### config.mk
export PLATFORM = asap7
export DESIGN_NAME = status_scheduler
export DESIGN_NICKNAME = d
export VERILOG_FILES = /design/src/rtl/status_scheduler_pkg.sv /design/src/rtl/status_scheduler_upd_fifo.sv /design/src/rtl/status_scheduler.sv
export SDC_FILE = /design/constraint.sdc
export NUM_CORES = 1
export LEC_CHECK = 0
export ABC_AREA = 1
export BUFFER_PORTS_ARGS = -buffer_cell BUFx2_ASAP7_75t_R
export CAP_MARGIN = 10
export CORE_MARGIN = 3
export CORE_UTILIZATION = 45
export CORNER = WC
export DETAILED_ROUTE_END_ITERATION = 10
export GPL_TIMING_DRIVEN = 0
export PLACE_DENSITY = 0.77
export SLEW_MARGIN = 10
export SYNTH_ARGS = -nofsm -noshare
export SYNTH_HDL_FRONTEND = slang
export SYNTH_SLANG_ARGS = --single-unit
### constraint.sdc
# times in ps, capacitances in fF
create_clock -name clk -period 760 [get_ports clk]
set_clock_uncertainty 20 [all_clocks]
set_input_delay 38 -clock clk [delete_from_list [all_inputs] [get_ports clk]]
set_output_delay 38 -clock clk [all_outputs]
set_load 1 [all_outputs]
### src/rtl/status_scheduler_pkg.sv
// Shared board geometry, tile byte layout and update-entry format for the status scheduler.
package status_scheduler_pkg;
  localparam int NUM_TILES = 30;
  localparam int TILE_W    = 8;
  localparam int STATUS_W  = NUM_TILES * TILE_W;
  localparam int ENTRY_W   = 14;

  typedef enum logic [1:0] {
    COL_EMPTY   = 2'd0,
    COL_ABSENT  = 2'd1,
    COL_PRESENT = 2'd2,
    COL_CORRECT = 2'd3
  } colour_t;

  typedef struct packed {
    logic       cursor;
    colour_t    colour;
    logic [4:0] letter;
  } tile_t;

  typedef struct packed {
    logic       reveal;
    logic [4:0] tile;
    tile_t      data;
  } upd_t;

  typedef enum logic {ST_IDLE = 1'b0, ST_APPLY = 1'b1} state_t;
endpackage

### src/rtl/status_scheduler_upd_fifo.sv
// Synchronous update queue, registered pointers, data valid at the head with zero latency.
// A full queue refuses pushes even if a pop happens in the same cycle; clr flushes it.
module upd_fifo #(
  parameter int WIDTH = 14,
  parameter int DEPTH = 8
) (
  input  logic                   clk,
  input  logic                   rst_n,
  input  logic                   clr,
  input  logic                   push,
  input  logic [WIDTH-1:0]       din,
  input  logic                   pop,
  output logic [WIDTH-1:0]       dout,
  output logic                   full,
  output logic                   empty,
  output logic [$clog2(DEPTH):0] level
);
  localparam int AW = $clog2(DEPTH);

  logic [WIDTH-1:0] mem [DEPTH];
  logic [AW-1:0]    wptr;
  logic [AW-1:0]    rptr;
  logic             do_push;
  logic             do_pop;

  assign full    = (level == (AW + 1)'(DEPTH));
  assign empty   = (level == '0);
  assign do_push = push && !full;
  assign do_pop  = pop && !empty;
  assign dout    = mem[rptr];

  always_ff @(posedge clk or negedge rst_n) begin
    if (!rst_n) begin
      wptr  <= '0;
      rptr  <= '0;
      level <= '0;
    end else if (clr) begin
      wptr  <= '0;
      rptr  <= '0;
      level <= '0;
    end else begin
      if (do_push) wptr <= wptr + AW'(1);
      if (do_pop)  rptr <= rptr + AW'(1);
      level <= level + (AW + 1)'(do_push) - (AW + 1)'(do_pop);
    end
  end

  always_ff @(posedge clk) begin
    if (do_push && !clr) mem[wptr] <= din;
  end
endmodule

### src/rtl/status_scheduler.sv
// Owns the 240-bit board status; queued tile updates land only after a frame tick, one pop per cycle.
// Apply starts two edges after vsync goes active; wr_ready drops when the queue is full or clr is high.
module status_scheduler
  import status_scheduler_pkg::*;
#(
  parameter int DEPTH         = 8,
  parameter int MAX_PER_FRAME = 30,
  parameter int REVEAL_FRAMES = 12,
  parameter bit VSYNC_POL     = 1'b0
) (
  input  logic                   clk,
  input  logic                   rst_n,
  input  logic                   vsync,
  input  logic                   wr_valid,
  output logic                   wr_ready,
  input  logic [4:0]             wr_tile,
  input  logic [7:0]             wr_data,
  input  logic                   wr_reveal,
  input  logic                   clr,
  output logic [STATUS_W-1:0]    status,
  output logic                   busy,
  output logic [$clog2(DEPTH):0] fifo_level
);
  localparam int PW = $clog2(REVEAL_FRAMES + 1);
  localparam int BW = $clog2(MAX_PER_FRAME + 1);
  localparam int LW = $clog2(DEPTH) + 1;

  state_t        state;
  logic [PW-1:0] pace_cnt;
  logic [BW-1:0] budget;
  logic          vs_q;
  logic          tick;
  logic          push;
  logic          pop;
  logic          fifo_full;
  logic          fifo_empty;
  logic          last;
  upd_t          wr_upd;
  upd_t          head;

  assign wr_ready = !fifo_full && !clr;
  assign push     = wr_valid && wr_ready;
  assign pop      = (state == ST_APPLY);
  assign wr_upd   = {wr_reveal, wr_tile, wr_data};
  assign busy     = !fifo_empty || (state == ST_APPLY) || (pace_cnt != '0);

  // A pop ends the frame's batch if it drains the queue, spends the budget, or starts an animation step.
  assign last = ((fifo_level == LW'(1)) && !push) || (budget == BW'(1)) || head.reveal;

  upd_fifo #(.WIDTH(ENTRY_W), .DEPTH(DEPTH)) u_fifo (
    .clk   (clk),
    .rst_n (rst_n),
    .clr   (clr),
    .push  (push),
    .din   (wr_upd),
    .pop   (pop),
    .dout  (head),
    .full  (fifo_full),
    .empty (fifo_empty),
    .level (fifo_level)
  );

  always_ff @(posedge clk or negedge rst_n) begin
    if (!rst_n) begin
      vs_q <= !VSYNC_POL;
      tick <= 1'b0;
    end else begin
      vs_q <= vsync;
      tick <= (vsync == VSYNC_POL) && (vs_q != VSYNC_POL);
    end
  end

  always_ff @(posedge clk or negedge rst_n) begin
    if (!rst_n) begin
      state    <= ST_IDLE;
      budget   <= '0;
      pace_cnt <= '0;
    end else if (clr) begin
      state    <= ST_IDLE;
      budget   <= '0;
      pace_cnt <= '0;
    end else begin
      case (state)
        ST_IDLE: begin
          if (tick) begin
            if (pace_cnt > PW'(1)) begin
              pace_cnt <= pace_cnt - PW'(1);
            end else begin
              pace_cnt <= '0;
              if (!fifo_empty) begin
                state  <= ST_APPLY;
                budget <= BW'(MAX_PER_FRAME);
              end
            end
          end
        end
        ST_APPLY: begin
          budget <= budget - BW'(1);
          if (last) begin
            state <= ST_IDLE;
            if (head.reveal) pace_cnt <= PW'(REVEAL_FRAMES);
          end
        end
        default: state <= ST_IDLE;
      endcase
    end
  end

  // Out-of-range tile indices match no decoder slot and are silently dropped.
  always_ff @(posedge clk or negedge rst_n) begin
    if (!rst_n) begin
      status <= '0;
    end else if (clr) begin
      status <= '0;
    end else if (state == ST_APPLY) begin
      for (int t = 0; t < NUM_TILES; t++) begin
        if (head.tile == 5'(t)) status[t*TILE_W +: TILE_W] <= head.data;
      end
    end
  end
endmodule

==> results of run 1 <==
cell families after synthesis:
family / after synthesis / synth area share
adders and majority gates: 1 / 0.0006926
AOI/OAI and AO/OA: 546 / 0.2009
other: 1 / 0.0001484
and+or+nand+nor: 554 / 0.2581
buffers and inverters: 427 / 0.08964
xor gates and xnor gates: 5 / 0.002721
DFF: 374 / 0.4478
cells in the mapped netlist (7+ instances only):
cell type      n  area [um^2]
OAI21x1      320        37.32
INVx1        302        13.21
DFFASRHQNx1  262        99.32
NAND3x1      190        30.47
NOR2x1       180        15.75
AO21x1       149        13.03
DFFHQNx1     112        32.66
BUFx3         51        4.461
NAND3x2       51        14.87
AOI21x1       48        5.599
NAND2x1       42        3.674
NOR2x2        35        5.103
BUFx2         29        2.114
OA21x2        22        2.245
NAND2x2       21        3.062
AND3x1        19        1.662
BUFx6f        11        1.604
BUFx12f       10        2.624
BUFx4f         8       0.9331
AND2x2         7       0.6124
BUFx5          7       0.8165
cells in the final DEF, fill, tap and decap left out, types with 35 or more instances in the layout:
cell type / netlist / layout
AO21x1: 149 / 149
AOI21x1: 48 / 48
BUFx2: 29 / 367
BUFx3: 51 / 53
DFFASRHQNx1: 262 / 262
DFFHQNx1: 112 / 112
INVx1: 302 / 302
NAND2x1: 42 / 42
NAND3x1: 190 / 190
NAND3x2: 51 / 51
NOR2x1: 180 / 180
NOR2x2: 35 / 35
OAI21x1: 320 / 320
TIEHIx1: 1 / 262
area by class of cell:
| class | instances | area share |
|---|---|---|
| timing repair buffer | 341 | 0.07595 |
| inverter | 309 | 0.03916 |
| tie | 262 | 0.03285 |
| sequential | 374 | 0.3783 |
| clock inverter | 8 | 0.002926 |
| multi-input combinational | 1106 | 0.3907 |
| tap | 233 | 0.01948 |
| clock buffer | 33 | 0.02403 |
| buffer | 118 | 0.03657 |
state kept, by name, indices dropped and copies added (netlist names):
register,flops
pop,1
pace_cnt,4
u_fifo.wptr,3
u_fifo.rptr,3
vs_q,1
u_fifo.level,4
u_fifo.mem,112
budget,5
status,240
tick,1
through the flow:
step	utilization	instance area [um^2]	setup slack [ps]	setup TNS, ps	hold slack [ps]
global placement	0.5179	332.2	-378.7	-31718	27.95
finish	0.5439	348.8	135.0	0	7.433
global route	0.5439	348.8	115.1	0	5.616
floorplan	-	306.1	208.5	0	-24.84
CTS	0.5439	348.8	137.8	0	0.5747
detailed placement	0.5208	334.0	140.9	0	28.59
worst max-delay path, delay by kind of cell (launching register included):
kind / cells / cell delay (ps)
AOI/OAI and AO/OA: 4 / 143
buffers and inverters: 3 / 155
and+or+nand+nor: 4 / 136
DFF: 1 / 122
per-layer routing:
metal,track usage,vias to the layer above,wire length (um)
M7,0,-,0
M6,0,0,0
M5,0.01281,6,204
M4,0.03619,181,1065
M3,0.1829,1359,3710
M2,0.2003,11200,2600
M1,-,7077,-
power groups by stage:
| stage | Combinational (mW) | Sequential, mW | Clock (mW) |
|---|---|---|---|
| 3_3_place_gp | 0.470 | 0.442 | 0 |
| 5_1_grt | 0.507 | 0.437 | 0.365 |
| 6_report | 0.488 | 0.435 | 0.350 |
| 2_1_floorplan | 0.406 | 0.439 | 0 |
| 4_1_cts | 0.487 | 0.435 | 0.351 |
| 3_5_place_dp | 0.479 | 0.443 | 0 |
worst paths after layout:
kind,to,slack [ps],cells after the start
setup / recovery,status[191],135,11
hold / removal,pace_cnt[3],7,6
setup reg to reg,status[191],135,11
hold reg to reg,tick,56,1
max in group asynchronous,status[180],428,9
min in group asynchronous,status[84],11,6
==> flow_summary_export.csv, run 1 <==
group,metric,value,unit
cts,cts_hold_buf,73,
worst_setup_path,crit_chain,"INVx3, BUFx4f, NOR2x1, OAI21x1, AOI21x1, NOR2x2, NOR2x1, BUFx4f, NAND2x1, OAI21x1, OAI21x1",
cts,numCtsBuffers,23,
placed_design,placed_cells,2670,
power,netSwitchingFraction,0.4184,
detailed_routing,remaining_drc_errors,0,
cts,cts.htree.levels,1,
global_routing,overflow,0,
finish,regArea,132.0,um^2
detailed_routing,vias,19820,
power,peakVddDrop,2067,uV
synth,syn_area,294.7,um^2
timing,max_freq,1600,MHz
synth,async_reset_ff_frac,0.7005,
worst_setup_path,cp.arrival,697,ps
worst_setup_path,cpPeakStageDelay,122,ps
synth,yosysSeqAreaShare,0.4478,
detailed_routing,first_pass_iters,4,
worst_setup_path,r2r-start,"u_fifo.rptr[1]",
power,design_power_total,1.272,mW
timing,grt_setup_unrepaired,"no",
global_routing,first_global_vias,18070,
synth,syn_inst,1908,
outcome,status,"complete, no violations",
timing,slew_violations,0,
cts,root_buffer,"BUFx8",
timing,tightestPinTransition,168.9,ps
power,leakagePower,4084,nW
power,switching_power,532.4,uW
detailed_routing,viasPerCell,7.120,
finish,drive_gt1_frac,0.2560,
worst_setup_path,crit_top_cell,"OAI21x1",
synth,ys_warn_count,1,
worst_setup_path,crit_start,"u_fifo.rptr[1]",
cts,clk-insertion-delay-late,134,ps
global_routing,grt_pass1_wl,11260,um
synth,synth_cell_types,36,
power,power_density,3648,nW/um^2
worst_setup_path,slowest_stage,"DFFASRHQNx1",
power,p_int,736.0,uW
synth,avgSynthCellArea,0.1545,um^2
run,cap_violations,0,
worst_setup_path,path_class,"flip-flop to flip-flop",
global_routing,grt_max_degree,66,
worst_setup_path,worstPathRequired,832,ps
worst_setup_path,crit_path_end_kind,"flip-flop",
timing,period_share,0.8224,
min_path,worstHoldPathType,"input port to flip-flop",
floorplanning,ios,265,
timing,hold_violations,0,
detailed_routing,wl_per_cell,2.723,um
cts,cts_max_path_buffers,3,
placed_design,io_buffer_count,264,
global_routing,groute.usage.overall,0.08904,
detailed_routing,drt_iter0_drc,368,
worst_setup_path,crit_fanout,10,
finish,num_antenna_cells,0,
floorplanning,die_x,31.59,um
placed_design,place_hpwl,5942,um
floorplanning,initial_core_util,0.4595,
cts,cts_tree,"done",
cts,cts_setup_buffers,0,
finish,area_delta_synth_final,18.36,%
placed_design,gp_congestion,0.5859,
synth,ys_seq_elements,374,
timing,period_minus_slack,625.0,ps
timing,finalSetupViolCount,0,
floorplanning,coreArea,641.4,um^2
power,power_frac_comb,0.383,
finish,multi_input_area,136.3,um^2
worst_setup_path,start_kind,"flip-flop",
floorplanning,die-area,998.0,um^2
detailed_routing,final_antenna_net_count,0,
floorplanning,die_h,31.59,um
detailed_routing,drt_wl_total,7580,um
min_path,min_from,"clr",
finish,nFillCells,3036,
cts,cts.clk_slew.worst_paths,23,ps
timing,relSlewSlack,0.4722,
power,clkPwrFrac,0.275,
cts,clock-sinks,374,
power,sequentialPowerShare,0.342,
finish,final_cells,2784,
finish,nNetsFinal,2555,
synth,ys.flop_type,"DFFASRHQNx1",
floorplanning,num_rows,93,
Note: power is estimated with default switching activity, not from simulation.
==> run 2: changes to the inputs <==
Settings changed: ABC_AREA 1 to 0, PLACE_DENSITY 0.77 to 0.79.
Clock period 760 ps to 550 ps, I/O delays scaled along.
==> flow_summary_export.csv, run 2 <==
group,metric,value,unit
outcome,status,"finished with violations",
outcome,failed_checks,"setup timing",
worst_setup_path,cp.arrival,693,ps
timing,slew_violations,0,
timing,hold_violations,0,
global_routing,grt_pass1_wl,12320,um
synth,yosysSeqAreaShare,0.4617,
worst_setup_path,r2r-start,"u_fifo.rptr[1]",
synth,synth_compound_area_frac,0.1596,
power,netSwitchingFraction,0.3549,
floorplanning,initial_core_util,0.4573,
placed_design,place_hpwl,6526,um
power,power_frac_comb,0.316,
worst_setup_path,crit_path_end_kind,"flip-flop",
global_routing,groute.usage.overall,0.09991,
power,sequentialPowerShare,0.375,
finish,largest_reg_flops,240,
detailed_routing,viasPerCell,7.825,
power,p_int,934.3,uW
min_path,min_from,"wr_data[1]",
detailed_routing,first_pass_iters,4,
worst_setup_path,crit_start,"u_fifo.rptr[1]",
power,clkPwrFrac,0.309,
synth,synthSimpleGateAreaFrac,0.2711,
placed_design,gp_congestion,0.6026,
cts,cts_max_path_buffers,3,
synth,avgSynthCellArea,0.1340,um^2
cts,cts.htree.levels,1,
finish,final_common_cell,"BUFx2",
synth,synthXorXnorAreaFrac,0.003927,
worst_setup_path,crit_fanout,10,
floorplanning,num_rows,92,
finish,nNetsFinal,2797,
synth,yosys-top-cells-count,"NOR2x1 (303), INVx1 (301), OA21x2 (301)",
run,cap_violations,0,
timing,tightestPinTransition,184.8,ps
finish,area_delta_synth_final,21.27,%
worst_setup_path,path_class,"flip-flop to flip-flop",
synth,async_reset_ff_frac,0.7005,
power,switching_power,516.3,uW
cts,root_buffer,"BUFx8",
timing,grt_setup_unrepaired,"yes",
floorplanning,die_x,31.20,um
timing,max_freq,1677,MHz
detailed_routing,remaining_drc_errors,0,
timing,period_minus_slack,596.3,ps
cts,clock-sinks,374,
synth,synth.most_common_cell,"NOR2x1",
floorplanning,ios,265,
detailed_routing,drt_wl_total,8583,um
detailed_routing,drt_iter0_drc,614,
global_routing,overflow,0,
timing,finalSetupViolCount,243,
finish,reg_top3,"status: 240 flops, u_fifo.mem: 112 flops, budget: 5 flops",
placed_design,io_buffer_count,263,
synth,synth_comb_area_leader,"simple AND/OR/NAND/NOR gates",
power,leakagePower,4328,nW
synth,syn_area,285.9,um^2
synth,synth.area.top_cells,"DFFASRHQNx1 (35%), DFFHQNx1 (11%), OA21x2 (11%), OR5x1 (9.9%), NOR2x1 (9.3%)",
worst_setup_path,start_kind,"flip-flop",
detailed_routing,wl_per_cell,2.840,um
placed_design,place_area,325.0,um^2
cts,cts.clk_slew.worst_paths,29,ps
synth,yosys.area_share.adder,0.0007141,
synth,ys.flop_type,"DFFASRHQNx1",
synth,ys_seq_elements,374,
floorplanning,coreArea,625.1,um^2
detailed_routing,vias,23650,
synth,syn_inst,2134,
global_routing,grt_max_degree,68,
cts,cts_tree,"done",
power,peakVddDrop,2472,uV
timing,relSlewSlack,0.4225,
timing,period_share,1.084,
floorplanning,die-area,973.6,um^2
cts,numCtsBuffers,21,
synth,synth_cell_types,35,
finish,num_antenna_cells,0,
finish,largest_register,"status",
synth,yosysTopAreaCellShare,0.3474,
synth,synth_top_area_cell,"DFFASRHQNx1",
timing,fin_ws,-46.33,ps
timing,fin_setup_tns,-7691,ps
finish,drive_gt1_frac,0.3751,
floorplanning,die_h,31.20,um
finish,final_cell_mix,"BUFx2 (440), NOR2x1 (303), OA21x2 (301)",
detailed_routing,final_antenna_net_count,0,
worst_setup_path,worstPathRequired,647,ps
min_path,worstHoldPathType,"input port to flip-flop",
cts,clk-insertion-delay-late,134,ps
finish,postLayoutCoreUtil,0.5546,
global_routing,first_global_vias,20310,
synth,ys_warn_count,1,
power,power_density,4197,nW/um^2
finish,design_area,346.7,um^2
==> run 2: cell count changes in the layout (fill, tap and decap cells not counted), moves of 72 or more <==
cell,change
NOR2x1,+123
NAND2x1,+72
AO21x1,-81
OR5x1,+242
OA21x2,+279
BUFx2,+73
NAND3x1,-189
OAI21x1,-313
==> run 2: final timing paths <==
kind | endpoint | slack (ps) | cells after the start
setup / recovery | status[159] | -46 | 9
hold / removal | u_fifo.mem[5][1] | 4 | 5
setup reg to reg | status[159] | -46 | 9
hold reg to reg | tick | 58 | 1
max in group asynchronous | status[196] | 284 | 9
min in group asynchronous | status[105] | 25 | 7
==> run 2: through the flow <==
step / std cells / worst slack, ps / hold slack (ps) / power (mW)
after global placement: 2889 / -552.4 / 17.38 / 0.9393
final: 3022 / -46.33 / 3.894 / 1.455
after CTS: 3012 / -34.13 / 1.394 / 1.432
after floorplan: 2395 / -6.977 / -35.34 / 0.8603
after detailed placement: 2893 / -132.2 / 17.91 / 0.9506
after global routing: 3022 / -46.46 / 3.463 / 1.490
==> run 2: cell type report <==
cell class              count  area (um^2)
repair buffers            360        28.52
clock inverters             9       0.6998
fillers                  3022        278.4
tie cells                 262        11.46
flip-flops and latches    374        132.0
inverters                 303        13.33
multi-input cells        1239        125.6
plain buffers             216        20.79
well taps                 231        6.736
clock buffers              28        7.538
==> run 2: kinds of logic (layout without fill, tap and decap cells) <==
kind of cell / after synthesis / in the layout
xor+xnor: 7 / 7
compound gates: 441 / 441
fa+ha+maj: 1 / 1
buf+inv: 520 / 916
other cells: 1 / 262
flops: 374 / 374
simple gates: 790 / 790
==> run 2: metal layers <==
layer,GRT usage,wire (um),vias up
M3,0.2056,4117,2375
M7,0,7,-
M4,0.03694,1387,257
M6,0,0,2
M1,-,-,8291
M2,0.2241,2767,12720
M5,0.01939,301,4
==> run 2: timing repair <==
action                                  CTS  global route
hold buffers                             62             1
endpoints found under the setup margin  349           324
hold endpoints to repair                283             1
setup buffers                            16             8
pin swaps                                62            74
gates cloned                              4             2
==> run 2: power by group through the flow <==
stage | clock network, mW | registers [mW] | logic, mW
final | 0.450 | 0.545 | 0.460
after global routing | 0.469 | 0.547 | 0.473
after CTS | 0.449 | 0.545 | 0.438
after detailed placement | 0 | 0.557 | 0.393
after global placement | 0 | 0.557 | 0.383
after floorplan | 0 | 0.553 | 0.307
==> run 2: worst max-delay path, stage by stage, from the launching register on <==
cell and delay [ps]:
DFFASRHQNx1 97, BUFx6f 43, BUFx12f 33, NAND2x1 12
OA211x2 64, OR5x1 98, AND2x4 54, BUFx6f 40
OR5x1 78, OA21x2 31
==> run 3: changes to the inputs <==
Settings changed: PLACE_DENSITY 0.79 to 0.77.
Clock period 550 ps to 560 ps, I/O delays scaled along.
==> flow_summary_export.csv, run 3 (synthesis results as in run 2) <==
group,metric,value,unit
floorplanning,die_h,31.20,um
floorplanning,die_x,31.20,um
detailed_routing,first_pass_iters,4,
power,power_density,4198,nW/um^2
placed_design,gp_congestion,0.5926,
worst_setup_path,worstPathRequired,662,ps
worst_setup_path,crit_fanout,8,
finish,final_cells,3031,
detailed_routing,wl_per_cell,2.846,um
finish,final_cell_mix,"BUFx2 (451), NOR2x1 (303), OA21x2 (301)",
timing,period_minus_slack,597.6,ps
cts,cts.clk_slew.worst_paths,25,ps
floorplanning,coreArea,625.1,um^2
worst_setup_path,path_class,"flip-flop to flip-flop",
worst_setup_path,r2r-start,"u_fifo.rptr[1]",
timing,hold_violations,0,
timing,tightestPinTransition,186.9,ps
timing,period_share,1.067,
finish,drive_gt1_frac,0.3775,
timing,fin_ws,-37.56,ps
floorplanning,num_rows,92,
outcome,status,"finished with violations",
worst_setup_path,crit_start,"u_fifo.rptr[1]",
detailed_routing,viasPerCell,7.742,
timing,max_freq,1673,MHz
cts,root_buffer,"BUFx8",
cts,cts_max_path_buffers,3,
floorplanning,die-area,973.6,um^2
timing,grt_setup_unrepaired,"yes",
finish,largest_reg_flops,240,
min_path,worstHoldPathType,"input port to flip-flop",
timing,whs,5.110,ps
worst_setup_path,start_kind,"flip-flop",
finish,nNetsFinal,2804,
placed_design,place_hpwl,6560,um
global_routing,grt_pass1_wl,12370,um
outcome,failed_checks,"setup timing",
timing,finalSetupViolCount,240,
finish,area_delta_synth_final,21.47,%
worst_setup_path,crit_path_end_kind,"flip-flop",
power,peakVddDrop,2398,uV
floorplanning,initial_core_util,0.4573,
min_path,min_from,"wr_tile[2]",
detailed_routing,remaining_drc_errors,0,
cts,clk-insertion-delay-late,137,ps
timing,slew_violations,0,
cts,cts_tree,"done",
placed_design,pre_cts_ws,-122.2,ps
global_routing,groute.usage.overall,0.1005,
finish,design_area,347.2,um^2
detailed_routing,final_antenna_net_count,0,
global_routing,grt_max_degree,62,
global_routing,overflow,0,
placed_design,io_buffer_count,263,
finish,final_common_cell,"BUFx2",
finish,reg_top3,"status: 240 flops, u_fifo.mem: 112 flops, budget: 5 flops",
cts,cts.htree.levels,1,
placed_design,place_area,325.1,um^2
worst_setup_path,r2r_setup_slack,-38,ps
run,cap_violations,0,
global_routing,first_global_vias,20540,
timing,relSlewSlack,0.4159,
placed_design,placed_cells,2894,
finish,num_antenna_cells,0,
timing,fin_setup_tns,-5436,ps
cts,numCtsBuffers,22,
power,leakagePower,4330,nW
detailed_routing,drt_wl_total,8626,um
finish,largest_register,"status",
floorplanning,ios,265,
cts,clock-sinks,374,
worst_setup_path,cp.arrival,700,ps
detailed_routing,drt_iter0_drc,608,
detailed_routing,vias,23470,
==> run 3: metal layers <==
metal | track usage | wire (um) | share of wire
M6 | 0 | 0 | 0
M2 | 0.2232 | 2824 | 0.33
M5 | 0.02676 | 386 | 0.045
M7 | 0 | 0 | 0
M4 | 0.03541 | 1286 | 0.15
M3 | 0.2047 | 4128 | 0.48
==> run 3: what timing repair did <==
action / CTS / global route
hold buffers: 68 / 0
setup buffers: 15 / 11
setup endpoints to repair: 348 / 322
hold endpoints to repair: 289 / 0
gates cloned: 2 / 1
pin swaps: 29 / 48
==> run 3: path summary, 6_finish.rpt <==
kind,end,cells after the start
min in group asynchronous,status[17],7
max in group asynchronous,status[193],10
worst max-delay path,status[149],9
worst max register to register,status[149],9
worst min-delay path,u_fifo.mem[5][10],5
worst min register to register,tick,1
==> run 3: final cells by class <==
| type | count | area [um^2] |
|---|---|---|
| fill | 3109 | 277.9 |
| tap | 231 | 6.736 |
| tie | 262 | 11.46 |
| buffer | 217 | 20.47 |
| multi-input combinational | 1239 | 125.5 |
| clock buffer | 31 | 8.281 |
| timing repair buffer | 365 | 28.68 |
| sequential | 374 | 132.0 |
| clock inverter | 9 | 0.7436 |
| inverter | 303 | 13.34 |
==> run 3: critical path, cell delays in order (launching register included) <==
cell,delay (ps)
DFFASRHQNx1,97
BUFx6f,44
BUFx12f,32
NAND2x1,11
OA211x2,64
OR5x1,97
AND2x6,60
BUFx6f,35
OR5x1,81
OA21x2,37
==> run 3: report_power, final <==
group,internal [mW],switching [mW],leakage (nW)
Combinational,0.190,0.257,3300
Sequential,0.501,0.0342,838
Clock,0.249,0.222,189
Total,0.940,0.514,4330
==> run 3: stage by stage <==
step	utilization	total power [mW]
finish	0.5555	1.458
global route	0.5555	1.491
CTS	0.5521	1.435
detailed placement	0.5201	0.9348
global placement	0.5170	0.9249
floorplan	-	0.8451
